[src/rtl/csd2bin_seq.sv]
// Sequential CSD-to-binary converter: shifts P digits per cycle into a two's-complement accumulator.
// Optional macro CSD2BIN_SEQ_NONCANON_CHECK_EN enables the adjacent-nonzero-digit (non-canonical) check.
module csd2bin_seq #(
    parameter int W     = 8,
    parameter int P     = 1,
    parameter int LOG2W = 3
) (
    input  logic             clk,
    input  logic             arst,
    input  logic             enable,
    input  logic             in_valid,
    output logic             in_ready,
    input  logic [2*W-1:0]   csd_in,
    output logic             out_valid,
    input  logic             out_ready,
    output logic [W-1:0]     bin_out,
    output logic             err_invalid,
    output logic             err_noncanon,
    output logic             busy
);

    typedef enum logic [1:0] {
        IDLE = 2'd0,
        CONV = 2'd1,
        DONE = 2'd2
    } state_t;

    localparam logic [LOG2W:0] LAST_STEP = (LOG2W+1)'(W/P - 1);

    state_t           state;
    state_t           state_nxt;
    logic [2*W-1:0]   sreg;
    logic [W-1:0]     acc;
    logic [W-1:0]     acc_nxt;
    logic [LOG2W:0]   cnt;
    logic             inv_flag;
    logic             inv_nxt;
    logic             accept;
    logic             last_step;

    assign accept    = in_valid & in_ready;
    assign last_step = (cnt == LAST_STEP);
    assign busy      = (state != IDLE);

    always_ff @(posedge clk) begin
        if (arst) begin
            state <= IDLE;
        end else if (enable) begin
            state <= state_nxt;
        end
    end

    always_comb begin
        state_nxt = state;
        in_ready  = 1'b0;
        out_valid = 1'b0;
        case (state)
            IDLE: begin
                in_ready = enable;
                if (in_valid) begin
                    state_nxt = CONV;
                end
            end
            CONV: begin
                if (last_step) begin
                    state_nxt = DONE;
                end
            end
            DONE: begin
                out_valid = 1'b1;
                in_ready  = enable & out_ready;
                if (out_ready) begin
                    state_nxt = in_valid ? CONV : IDLE;
                end
            end
            default: begin
                state_nxt = IDLE;
            end
        endcase
    end

    // Digit j of this step carries weight 2^(cnt*P + j); code 11 contributes nothing.
    always_comb begin
        acc_nxt = acc;
        inv_nxt = inv_flag;
        for (int j = 0; j < P; j++) begin
            case (sreg[2*j +: 2])
                2'b01:   acc_nxt = acc_nxt + (W'(1) << (int'(cnt) * P + j));
                2'b10:   acc_nxt = acc_nxt - (W'(1) << (int'(cnt) * P + j));
                2'b11:   inv_nxt = 1'b1;
                default: ;
            endcase
        end
    end

`ifdef CSD2BIN_SEQ_NONCANON_CHECK_EN
    logic nc_flag;
    logic nc_nxt;
    logic prev_nz;
    logic prev_nz_nxt;

    // prev_nz carries the last digit of one step into the first digit of the next.
    always_comb begin
        nc_nxt      = nc_flag;
        prev_nz_nxt = prev_nz;
        for (int j = 0; j < P; j++) begin
            if (prev_nz_nxt && (sreg[2*j] ^ sreg[2*j+1])) begin
                nc_nxt = 1'b1;
            end
            prev_nz_nxt = sreg[2*j] ^ sreg[2*j+1];
        end
    end

    always_ff @(posedge clk) begin
        if (arst) begin
            nc_flag <= 1'b0;
            prev_nz <= 1'b0;
        end else if (enable) begin
            if (accept) begin
                nc_flag <= 1'b0;
                prev_nz <= 1'b0;
            end else if (state == CONV) begin
                nc_flag <= nc_nxt;
                prev_nz <= prev_nz_nxt;
            end
        end
    end

    assign err_noncanon = out_valid & nc_flag;
`else
    assign err_noncanon = 1'b0;
`endif

    always_ff @(posedge clk) begin
        if (arst) begin
            sreg     <= '0;
            acc      <= '0;
            cnt      <= '0;
            inv_flag <= 1'b0;
        end else if (enable) begin
            if (accept) begin
                sreg     <= csd_in;
                acc      <= '0;
                cnt      <= '0;
                inv_flag <= 1'b0;
            end else if (state == CONV) begin
                sreg     <= sreg >> (2*P);
                acc      <= acc_nxt;
                cnt      <= cnt + 1'b1;
                inv_flag <= inv_nxt;
            end
        end
    end

    assign bin_out     = out_valid ? acc : '0;
    assign err_invalid = out_valid & inv_flag;

endmodule

[config.mk]
export PLATFORM = asap7
export DESIGN_NAME = csd2bin_seq
export DESIGN_NICKNAME = d
export VERILOG_FILES = /design/src/rtl/csd2bin_seq.sv
export SDC_FILE = /design/constraint.sdc
export NUM_CORES = 1
export LEC_CHECK = 0
export BUFFER_PORTS_ARGS = -buffer_cell BUFx2_ASAP7_75t_R
export CAP_MARGIN = 20
export CORE_MARGIN = 1.2
export CORE_UTILIZATION = 50
export CORNER = TC
export DETAILED_ROUTE_END_ITERATION = 12
export PLACE_DENSITY = 0.72
export RECOVER_POWER = 50
export SYNTH_ARGS = -nofsm -noshare
export SYNTH_HDL_FRONTEND = slang
export SYNTH_SLANG_ARGS = --single-unit
[constraint.sdc]
# times in ps, capacitances in fF
create_clock -name clk -period 420 [get_ports clk]
set_input_delay 21 -clock clk [delete_from_list [all_inputs] [get_ports clk]]
set_output_delay 21 -clock clk [all_outputs]
set_load 5 [all_outputs]
==> metrics.yaml, run 1 <==
die_h_um: 10.4
grt_pass1_wl_um: 988
core_area_um2: 59.6
cts_resized: 0
rsz0062_at_grt: "false"
ff_latch_area_um2: 9.04
setup_viol: 0
power_density_mw_per_mm2: 4980
synth_area_leaders: "DFFHQNx1, NOR2x1, OA21x2, XNOR2x2, INVx1"
postCtsSetupBuffers: 0
dpl.hpwl_um: 444
synth.top_cell.area_share_pct: 28.6
maxCapViolCount: 0
ys_seq_area_share_pct: 28.6
synth-main-ff-cell: "DFFHQNx1"
fin_tns_setup_ps: 0
syn2layout_area_growth_pct: 11.5
r2r_slack_ps: 44
async_reset_ff_share_pct: 0
worstMarginPinSlew_ps: 161
grt_pass1_vias: 2184
start_kind: "flop"
synth_top_cell_by_area: "DFFHQNx1"
globalplace.congestion: 0.565
drtPass1Iterations: 3
crit_start: "cnt[3]"
num_vias: 2348
period_needed_ps: 376
cts_buffers: 5
swShare_pct: 29.6
multiInputGateArea_um2: 19.6
routed_wl_um: 594
n_fill_cell: 356
clkPwrFrac_pct: 25.8
pin_count: 34
crit_fanout: 10
arrival_ps: 416
cts_root_buffer: "BUFx2"
fmax_mhz: 2660
slew_viol_final: 0
ir_worst_vdd_mv: 1.42
syn_area_um2: 31.7
clock-sinks: 31
switchingPower_mw: 0.0521
syn_nets: 283
ant_nets: 0
crit_end: "acc[6]"
ys_ff_latch: 31
finalNetCount: 312
grt.overflow.total: 0
cp-end-kind: "flop"
wl_per_cell_um: 1.72
rr_worst_depth: 9
synth_cell_types: 32
drive_gt1_share_pct: 40.0
hold_class: "in -> reg"
reg2reg_from: "cnt[3]"
clk_pin_slew_worst_paths_ps: 30
grt_max_degree: 25
cts_buffer_depth: 2
cts_tree: "done"
p_seq_share_pct: 53.5
start_util_pct: 53.1
ys_warn_count: 1
fin_worst_skew_ps: 4.10
fp.dieW_um: 10.4
comb_power_share_pct: 20.7
hold_depth: 2
fin_crit_sh_pct: 89.6
grt_use_total_pct: 6.91
power_mw: 0.176
port_buffers: 32
drtIter0Drc: 49
crit_type: "reg -> reg"
die_area_um2: 107
worst_ep_required_time_ps: 460
vias_per_cell: 6.79
internal_power_mw: 0.124
rows: 28
max_slew_margin_pct: 49.5
clock_latency_ps: 51
postSynthCellCount: 261
r2r-end: "acc[6]"
remaining_drc_errors: 0
diodes: 0
syn_area_per_cell_um2: 0.121
leakagePower_nw: 32.3
final-hold-violation-count: 0
h-tree-depth: 2
status: "complete, no violations"
-- through the flow --
| step | util, % | std cells | cell area, um2 | worst slack [ps] | hold slack (ps) |
|---|---|---|---|---|---|
| floorplan | - | 261 | 31.7 | 64.8 | 31.0 |
| CTS | 59.2 | 346 | 35.3 | 45.1 | 1.38 |
| global route | 59.2 | 346 | 35.3 | 31.2 | 0.725 |
| global placement | 58.1 | 337 | 34.6 | 49.3 | 49.3 |
| detailed placement | 58.1 | 337 | 34.6 | 44.1 | 49.8 |
| finish | 59.2 | 346 | 35.3 | 43.8 | 2.44 |
-- how the worst min path moves through the flow --
stage                     startpoint  endpoint  slack, ps
after global placement    csd_in[15]  sreg[15]         49
final                           arst  sreg[15]          2
after global routing       csd_in[0]   sreg[0]        0.7
after floorplan           csd_in[14]  sreg[14]         31
after detailed placement  csd_in[14]  sreg[14]         50
after CTS                       arst  sreg[14]          1
-- critical path, stage by stage, from the launching register on --
cell	delay (ps)
DFFHQNx1	86
AND2x2	35
AND4x1	39
INVx1	15
FAx1	34
MAJx2	39
AO221x1	34
AND2x2	23
AND5x1	39
OR5x1	20
-- repair_timing --
item,4_1_cts,5_1_grt
endpoints found under the hold margin,2,0
hold buffers,2,0
endpoints found under the setup margin,0,0
-- area by class of cell --
class	instances	area share, %
Inverter	35	4.34
Clock buffer	6	1.24
Tie cell	1	0.124
Sequential cell	31	25.6
Timing Repair Buffer	39	8.26
Tap cell	56	4.63
Clock inverter	1	0.207
Multi-Input combinational cell	177	55.6
-- cell usage after synthesis, drive strengths merged, types with 3 or more instances --
cell type,count
AND5,3
DFFHQN,31
OR5,3
AO221,3
NOR2,26
AO21,8
AO32,12
XNOR2,11
AND3,15
OA21,20
INV,35
OR2,7
BUF,17
AOI211,3
AO22,3
MAJ,5
OR3,6
AOI21,5
AND2,12
OA31,7
NAND2,9
AND4,8
OA211,5
-- cells in the final DEF (no fill, tap or decap), drive strengths merged, types with 3 or more instances in the layout --
cell type / Yosys / final
OA211: 5 / 5
DFFHQN: 31 / 31
MAJ: 5 / 5
AO21: 8 / 8
NAND2: 9 / 9
AND5: 3 / 3
BUF: 17 / 45
AND2: 12 / 12
AOI211: 3 / 3
AO221: 3 / 3
OA21: 20 / 20
OR2: 7 / 7
NOR2: 26 / 26
OR5: 3 / 3
OA31: 7 / 7
OR3: 6 / 6
XNOR2: 11 / 11
AO32: 12 / 12
INV: 35 / 36
AOI21: 5 / 5
AO22: 3 / 3
AND4: 8 / 8
AND3: 15 / 15
-- registers in the layout (all words and copies together) (netlist names) --
signal / flops
cnt: 4
acc: 8
state: 2
sreg: 16
inv_flag: 1
-- layer usage --
layer | global-route usage [%] | vias to the layer above | wire length, um
M1 | - | 964 | -
M2 | 16.1 | 1240 | 242
M3 | 12.9 | 118 | 272
M5 | 2.41 | 0 | 24
M6 | 0 | 0 | 0
M7 | 0 | - | 0
M4 | 2.22 | 26 | 54
-- cell families after synthesis --
logic type | count (synthesis) | synth area share (%)
other | 1 | 0.138
AOI/OAI and AO/OA | 68 | 26.8
xor gates and xnor gates | 12 | 6.08
DFF | 31 | 28.6
and+or+nand+nor | 91 | 26.3
buffers and inverters | 52 | 9.35
adders and majority gates | 6 | 2.72
-- power groups by stage --
stage	combinational, mW	clock [mW]	sequential (mW)
3_3_place_gp	0.0359	0	0.0978
2_1_floorplan	0.0312	0	0.0967
6_report	0.0364	0.0454	0.0940
4_1_cts	0.0363	0.0465	0.0940
3_5_place_dp	0.0360	0	0.0978
5_1_grt	0.0382	0.0489	0.0941
Note: power is estimated with default switching activity, not from simulation.
==> inputs of run 2 (changes only) <==
- CORE_MARGIN: 1.2 -> 1
==> run 2 against run 1 <==
Utilization fell by 1.5 points. Highest routed layer unchanged. Register-to-register slack hardly changed. Critical path type unchanged. Final cell count rose by 1.7%. Clock power increased by 2%. Critical path depth stayed put. Wire length down 0.51%. First-iteration DRC count grew 51%. Sequential share of layout area down 0.25 points. Largest cell class unchanged. Design area is 0.99% higher. Fmax grew 0.12%. Non-clock buffer count is 4 higher. Die area decreased by 7.6%.
==> metrics.yaml, run 2 (same netlist as run 1, synthesis figures left out) <==
layout_common_cells: "BUFx2, INVx1, DFFHQNx1"  # unchanged
globalplace.congestion: 0.542  # was 0.565
final-hold-violation-count: 0  # unchanged
grt_pass1_vias: 2245  # was 2,184
largest_reg_flops: 16  # unchanged
cp-end-kind: "flop"  # unchanged
fp.dieW_um: 9.96  # was 10.4 um
internal_power_mw: 0.124  # about the same
drtIter0Drc: 74  # was 49
status: "complete, no violations"  # unchanged
max_slew_margin_pct: 49.1  # was 49.5%
rows: 29  # was 28
num_vias: 2448  # was 2,348
remaining_drc_errors: 0  # unchanged
grt.overflow.total: 0  # unchanged
h-tree-depth: 2  # unchanged
fin_tns_setup_ps: 0  # unchanged
top_register: "sreg"  # unchanged
comb_power_share_pct: 20.8  # was 20.7%
final_common_cell: "BUFx2"  # unchanged
die_h_um: 9.96  # was 10.4 um
routed_wl_um: 591  # was 594 um
wl_per_cell_um: 1.68  # was 1.72 um
diodes: 0  # unchanged
maxCapViolCount: 0  # unchanged
clkPwrFrac_pct: 26.1  # was 25.8%
p_seq_share_pct: 53.1  # was 53.5%
ant_nets: 0  # unchanged
port_buffers: 32  # unchanged
core_area_um2: 61.7  # was 59.6 um2
cts_buffers: 5  # unchanged
worst_ep_required_time_ps: 461  # was 460 ps
hold_class: "in -> reg"  # unchanged
ir_worst_vdd_mv: 1.28  # was 1.42 mV
crit_fanout: 10  # unchanged
clock-sinks: 31  # unchanged
grt_max_degree: 25  # unchanged
grt_use_total_pct: 7.59  # was 6.91%
pin_count: 34  # unchanged
reg_top3: "sreg (16), acc (8), cnt (4)"  # unchanged
dpl.hpwl_um: 437  # was 444 um
start_kind: "flop"  # unchanged
period_needed_ps: 376  # about the same
syn2layout_area_growth_pct: 12.6  # was 11.5%
rsz0062_at_grt: "false"  # unchanged
cts_root_buffer: "BUFx2"  # unchanged
leakagePower_nw: 32.8  # was 32.3 nW
wl_m3_um: 282  # was 272 um
swShare_pct: 30.0  # was 29.6%
vias_per_cell: 6.95  # was 6.79
setup_viol: 0  # unchanged
clk_pin_slew_worst_paths_ps: 30  # about the same
power_density_mw_per_mm2: 4970  # was 4980 mW/mm2
drtPass1Iterations: 3  # unchanged
highest_layer: "M5"  # unchanged
wl_m2_um: 235  # was 242 um
finalNetCount: 316  # was 312
arrival_ps: 417  # was 416 ps
cts_tree: "done"  # unchanged
switchingPower_mw: 0.0530  # was 0.0521 mW
grt_pass1_wl_um: 978  # was 988 um
drive_gt1_share_pct: 40.8  # was 40.0%
slew_viol_final: 0  # unchanged
cts_buffer_depth: 2  # unchanged
n_fill_cell: 358  # was 356
m4_length_um: 52  # was 54 um
power_mw: 0.177  # was 0.176 mW
die_area_um2: 99.1  # was 107 um2
fin_worst_skew_ps: 4.51  # was 4.10 ps
fin_crit_sh_pct: 89.5  # was 89.6%
postCtsSetupBuffers: 0  # unchanged
worstMarginPinSlew_ps: 163  # was 161 ps
crit_type: "reg -> reg"  # unchanged
clock_latency_ps: 52  # was 51 ps
final_util_pct: 57.7  # was 59.2%
fmax_mhz: 2660  # about the same
cts_resized: 0  # unchanged
start_util_pct: 51.3  # was 53.1%
[run 2: cell count changes in the layout (fill, tap and decap cells not counted), sizes merged]
cell / delta
BUF: +4
[run 2: power groups by stage]
stage / logic (mW) / registers, mW / clock network [mW]
final: 0.0369 / 0.0940 / 0.0461
after global routing: 0.0386 / 0.0942 / 0.0497
after CTS: 0.0365 / 0.0940 / 0.0470
after detailed placement: 0.0359 / 0.0978 / 0
after global placement: 0.0357 / 0.0978 / 0
after floorplan: 0.0312 / 0.0967 / 0
[run 2: per-stage QoR]
stage / hold slack, ps / worst slack, ps / cells / area, um2
2_1_floorplan: 31.0 / 64.8 / 261 / 31.7
3_3_place_gp: 49.9 / 51.1 / 339 / 34.7
3_5_place_dp: 50.0 / 45.5 / 339 / 34.7
4_1_cts: 1.67 / 45.4 / 350 / 35.5
5_1_grt: 0.656 / 31.7 / 352 / 35.6
6_report: 2.56 / 44.2 / 352 / 35.6
[run 2: worst paths after layout]
path	from	endpoint	slack [ps]	cells past startpoint
min reg2reg	inv_flag	inv_flag	67	2
max reg2reg	cnt[3]	acc[6]	44	9
min	arst	state[1]	3	2
max	cnt[3]	acc[6]	44	9
[run 2: worst max-delay path: stages (launching register included)]
cell	delay (ps)
DFFHQNx1	85
AND2x2	34
AND4x1	39
INVx1	15
FAx1	34
MAJx2	40
AO221x1	34
AND2x2	23
AND5x1	39
OR5x1	20
[run 2: what timing repair did]
item	in CTS	in global routing
hold buffers	4	2
endpoints found under the setup margin	0	0
hold endpoints to repair	2	2
[run 2: cell type report]
type / instances / area, um2 / share of cell area (%)
multi-input cells: 177 / 19.6 / 55.0
clock buffers: 6 / 0.437 / 1.23
well taps: 58 / 1.69 / 4.75
tie cells: 1 / 0.0437 / 0.123
inverters: 35 / 1.53 / 4.30
flip-flops and latches: 31 / 9.04 / 25.4
clock inverters: 1 / 0.0729 / 0.205
repair buffers: 43 / 3.21 / 9.00
[run 2: per-layer routing]
metal / GRT usage, % / vias to the layer above
M1: - / 972
M2: 17.2 / 1308
M3: 14.8 / 142
M4: 2.56 / 26
M5: 2.37 / 0
M6: 0 / 0
M7: 0 / -
==> inputs of run 3 (changes only) <==
- CELL_PAD_IN_SITES_DETAIL_PLACEMENT: not set -> 0
- CELL_PAD_IN_SITES_GLOBAL_PLACEMENT: not set -> 2
- CORE_UTILIZATION: 50 -> 37
- MAX_ROUTING_LAYER: not set -> M5
- PLACE_DENSITY: 0.72 -> not set
- PLACE_DENSITY_LB_ADDON: not set -> 0.1
- TNS_END_PERCENT: not set -> 5
==> run 3 against run 2 <==
Setup slack worse by 1.2 ps. Via count is 4.0% lower. Clock skew is 0.70 ps lower. Die area rose by 28%. Combinational power is essentially flat. Wire length up 14%. Non-clock buffer count is 1 higher. Utilization is 14 points lower. Largest cell class unchanged. Clock power rose by 26%. Count of clock-buffer cells in the layout grew 1. Fmax decreased by 0.31%.
==> metrics.yaml, run 3 (same netlist as run 1, synthesis figures left out) <==
status: "complete, no violations"  # unchanged
setup_viol: 0  # unchanged
grt.overflow.total: 0  # unchanged
reg_top3: "sreg (16), acc (8), cnt (4)"  # unchanged
ant_nets: 0  # unchanged
ir_worst_vdd_mv: 1.36  # was 1.28 mV
r2r-end: "acc[6]"  # unchanged
cts_buffers: 5  # unchanged
grt_pass1_vias: 2325  # was 2,245
crit_start: "cnt[2]"  # was cnt[3]
clk_pin_slew_worst_paths_ps: 32  # was 30 ps
core_area_um2: 81.8  # was 61.7 um2
slew_viol_final: 0  # unchanged
fin_crit_sh_pct: 89.8  # was 89.5%
n_fill_cell: 456  # was 358
syn2layout_area_growth_pct: 14.0  # was 12.6%
clock-sinks: 31  # unchanged
m4_usage_pct: 2.10  # was 2.56%
reg2reg_from: "cnt[2]"  # was cnt[3]
dpl.hpwl_um: 499  # was 437 um
final_common_cell: "BUFx2"  # unchanged
drtPass1Iterations: 2  # was 3
fmax_mhz: 2650  # was 2660 MHz
fin_worst_skew_ps: 3.81  # was 4.51 ps
final-hold-violation-count: 0  # unchanged
crit_fanout: 9  # was 10
crit_type: "reg -> reg"  # unchanged
worst_ep_required_time_ps: 462  # was 461 ps
largest_reg_flops: 16  # unchanged
cp-end-kind: "flop"  # unchanged
maxCapViolCount: 0  # unchanged
use_m2_pct: 15.5  # was 17.2%
pin_count: 34  # unchanged
routed_wl_um: 675  # was 591 um
place_area_um2: 34.9  # was 34.7 um2
final_util_pct: 44.1  # was 57.7%
layout_common_cells: "BUFx2, INVx1, DFFHQNx1"  # unchanged
fin_tns_setup_ps: 0  # unchanged
rows: 33  # was 29
start_kind: "flop"  # unchanged
diodes: 0  # unchanged
grtUsagem3_pct: 13.6  # was 14.8%
fin_hold_ws_ps: 9.11  # was 2.56 ps
die_h_um: 11.2  # was 9.96 um
postCtsSetupBuffers: 0  # unchanged
power_density_mw_per_mm2: 5240  # was 4970 mW/mm2
period_needed_ps: 377  # was 376 ps
start_util_pct: 38.7  # was 51.3%
r2r_slack_ps: 43  # was 44 ps
vias_per_cell: 6.51  # was 6.95
grt_max_degree: 22  # was 25
num_vias: 2349  # was 2,448
port_buffers: 32  # unchanged
cts_tree: "done"  # unchanged
worstMarginPinSlew_ps: 114  # was 163 ps
finalNetCount: 317  # was 316
grt_pass1_wl_um: 1080  # was 978 um
busiest_layer: "M2"  # unchanged
crit_end: "acc[6]"  # unchanged
fp.dieW_um: 11.2  # was 9.96 um
arrival_ps: 418  # was 417 ps
rsz0062_at_grt: "false"  # unchanged
globalplace.congestion: 0.588  # was 0.542
cts_root_buffer: "BUFx2"  # unchanged
cts_buffer_depth: 2  # unchanged
clock_latency_ps: 52  # about the same
top_register: "sreg"  # unchanged
hold_class: "in -> reg"  # unchanged
die_area_um2: 127  # was 99.1 um2
remaining_drc_errors: 0  # unchanged
rr_worst_depth: 9  # unchanged
stdcell_area_um2: 36.1  # was 35.6 um2
drtIter0Drc: 38  # was 74
grt_use_total_pct: 8.90  # was 7.59%
drive_gt1_share_pct: 41.0  # was 40.8%
h-tree-depth: 2  # unchanged
min_from: "csd_in[11]"  # was arst
leakagePower_nw: 33.0  # was 32.8 nW
max_slew_margin_pct: 64.4  # was 49.1%
wl_per_cell_um: 1.87  # was 1.68 um
run 3: changes by cell type in the layout (fill, tap and decap cells not counted):
cell and delta:
BUFx10 +1, BUFx2 +1, BUFx3 -1, BUFx4f +1, INVx3 -1
run 3: through the flow:
step                power (mW)  worst slack [ps]  instances
floorplan                0.128              64.8        261
global placement         0.134              46.9        347
detailed placement       0.134              43.5        347
CTS                      0.190              43.7        358
global route             0.195              29.2        361
finish                   0.189              43.0        361
run 3: repair_timing:
item                       CTS  global route
resized for setup            0             0
hold endpoints to repair     2             3
hold buffers                 4             3
setup endpoints to repair    0             0
run 3: routing by layer:
| layer | routed length [um] | share of wire (%) |
|---|---|---|
| M2 | 295 | 44 |
| M3 | 322 | 48 |
| M4 | 39 | 5.8 |
| M5 | 19 | 2.8 |
| M6 | 0 | 0 |
| M7 | 0 | 0 |
run 3: final cells by class:
| cell class | instances | area [um2] | area share (%) |
|---|---|---|---|
| Inverter | 35 | 1.53 | 4.24 |
| Clock buffer | 7 | 0.685 | 1.90 |
| Tap cell | 66 | 1.92 | 5.33 |
| Multi-Input combinational cell | 177 | 19.6 | 54.3 |
| Sequential cell | 31 | 9.04 | 25.0 |
| Tie cell | 1 | 0.0437 | 0.121 |
| Timing Repair Buffer | 44 | 3.27 | 9.05 |
run 3: critical path, stage by stage (launching register included):
cell	delay [ps]
DFFHQNx1	83
AND2x2	37
AND4x1	39
INVx1	15
FAx1	34
MAJx2	39
AO221x1	34
AND2x2	23
AND5x1	39
OR5x1	20
run 3: power by group:
part           total (mW)  internal, mW  switching [mW]
Combinational      0.0369        0.0175          0.0193
Sequential         0.0942        0.0910         0.00321
Clock              0.0581        0.0264          0.0317
Total               0.189         0.135          0.0542
run 3: how the worst min path moves through the flow:
| stage | slack [ps] | cells after the start | end |
|---|---|---|---|
| finish | 9 | 3 | sreg[11] |
| global route | 4 | 3 | sreg[7] |
| CTS | 0.4 | 2 | acc[4] |
| detailed placement | 50 | 3 | sreg[14] |
| global placement | 49 | 3 | sreg[14] |
| floorplan | 31 | 2 | sreg[14] |
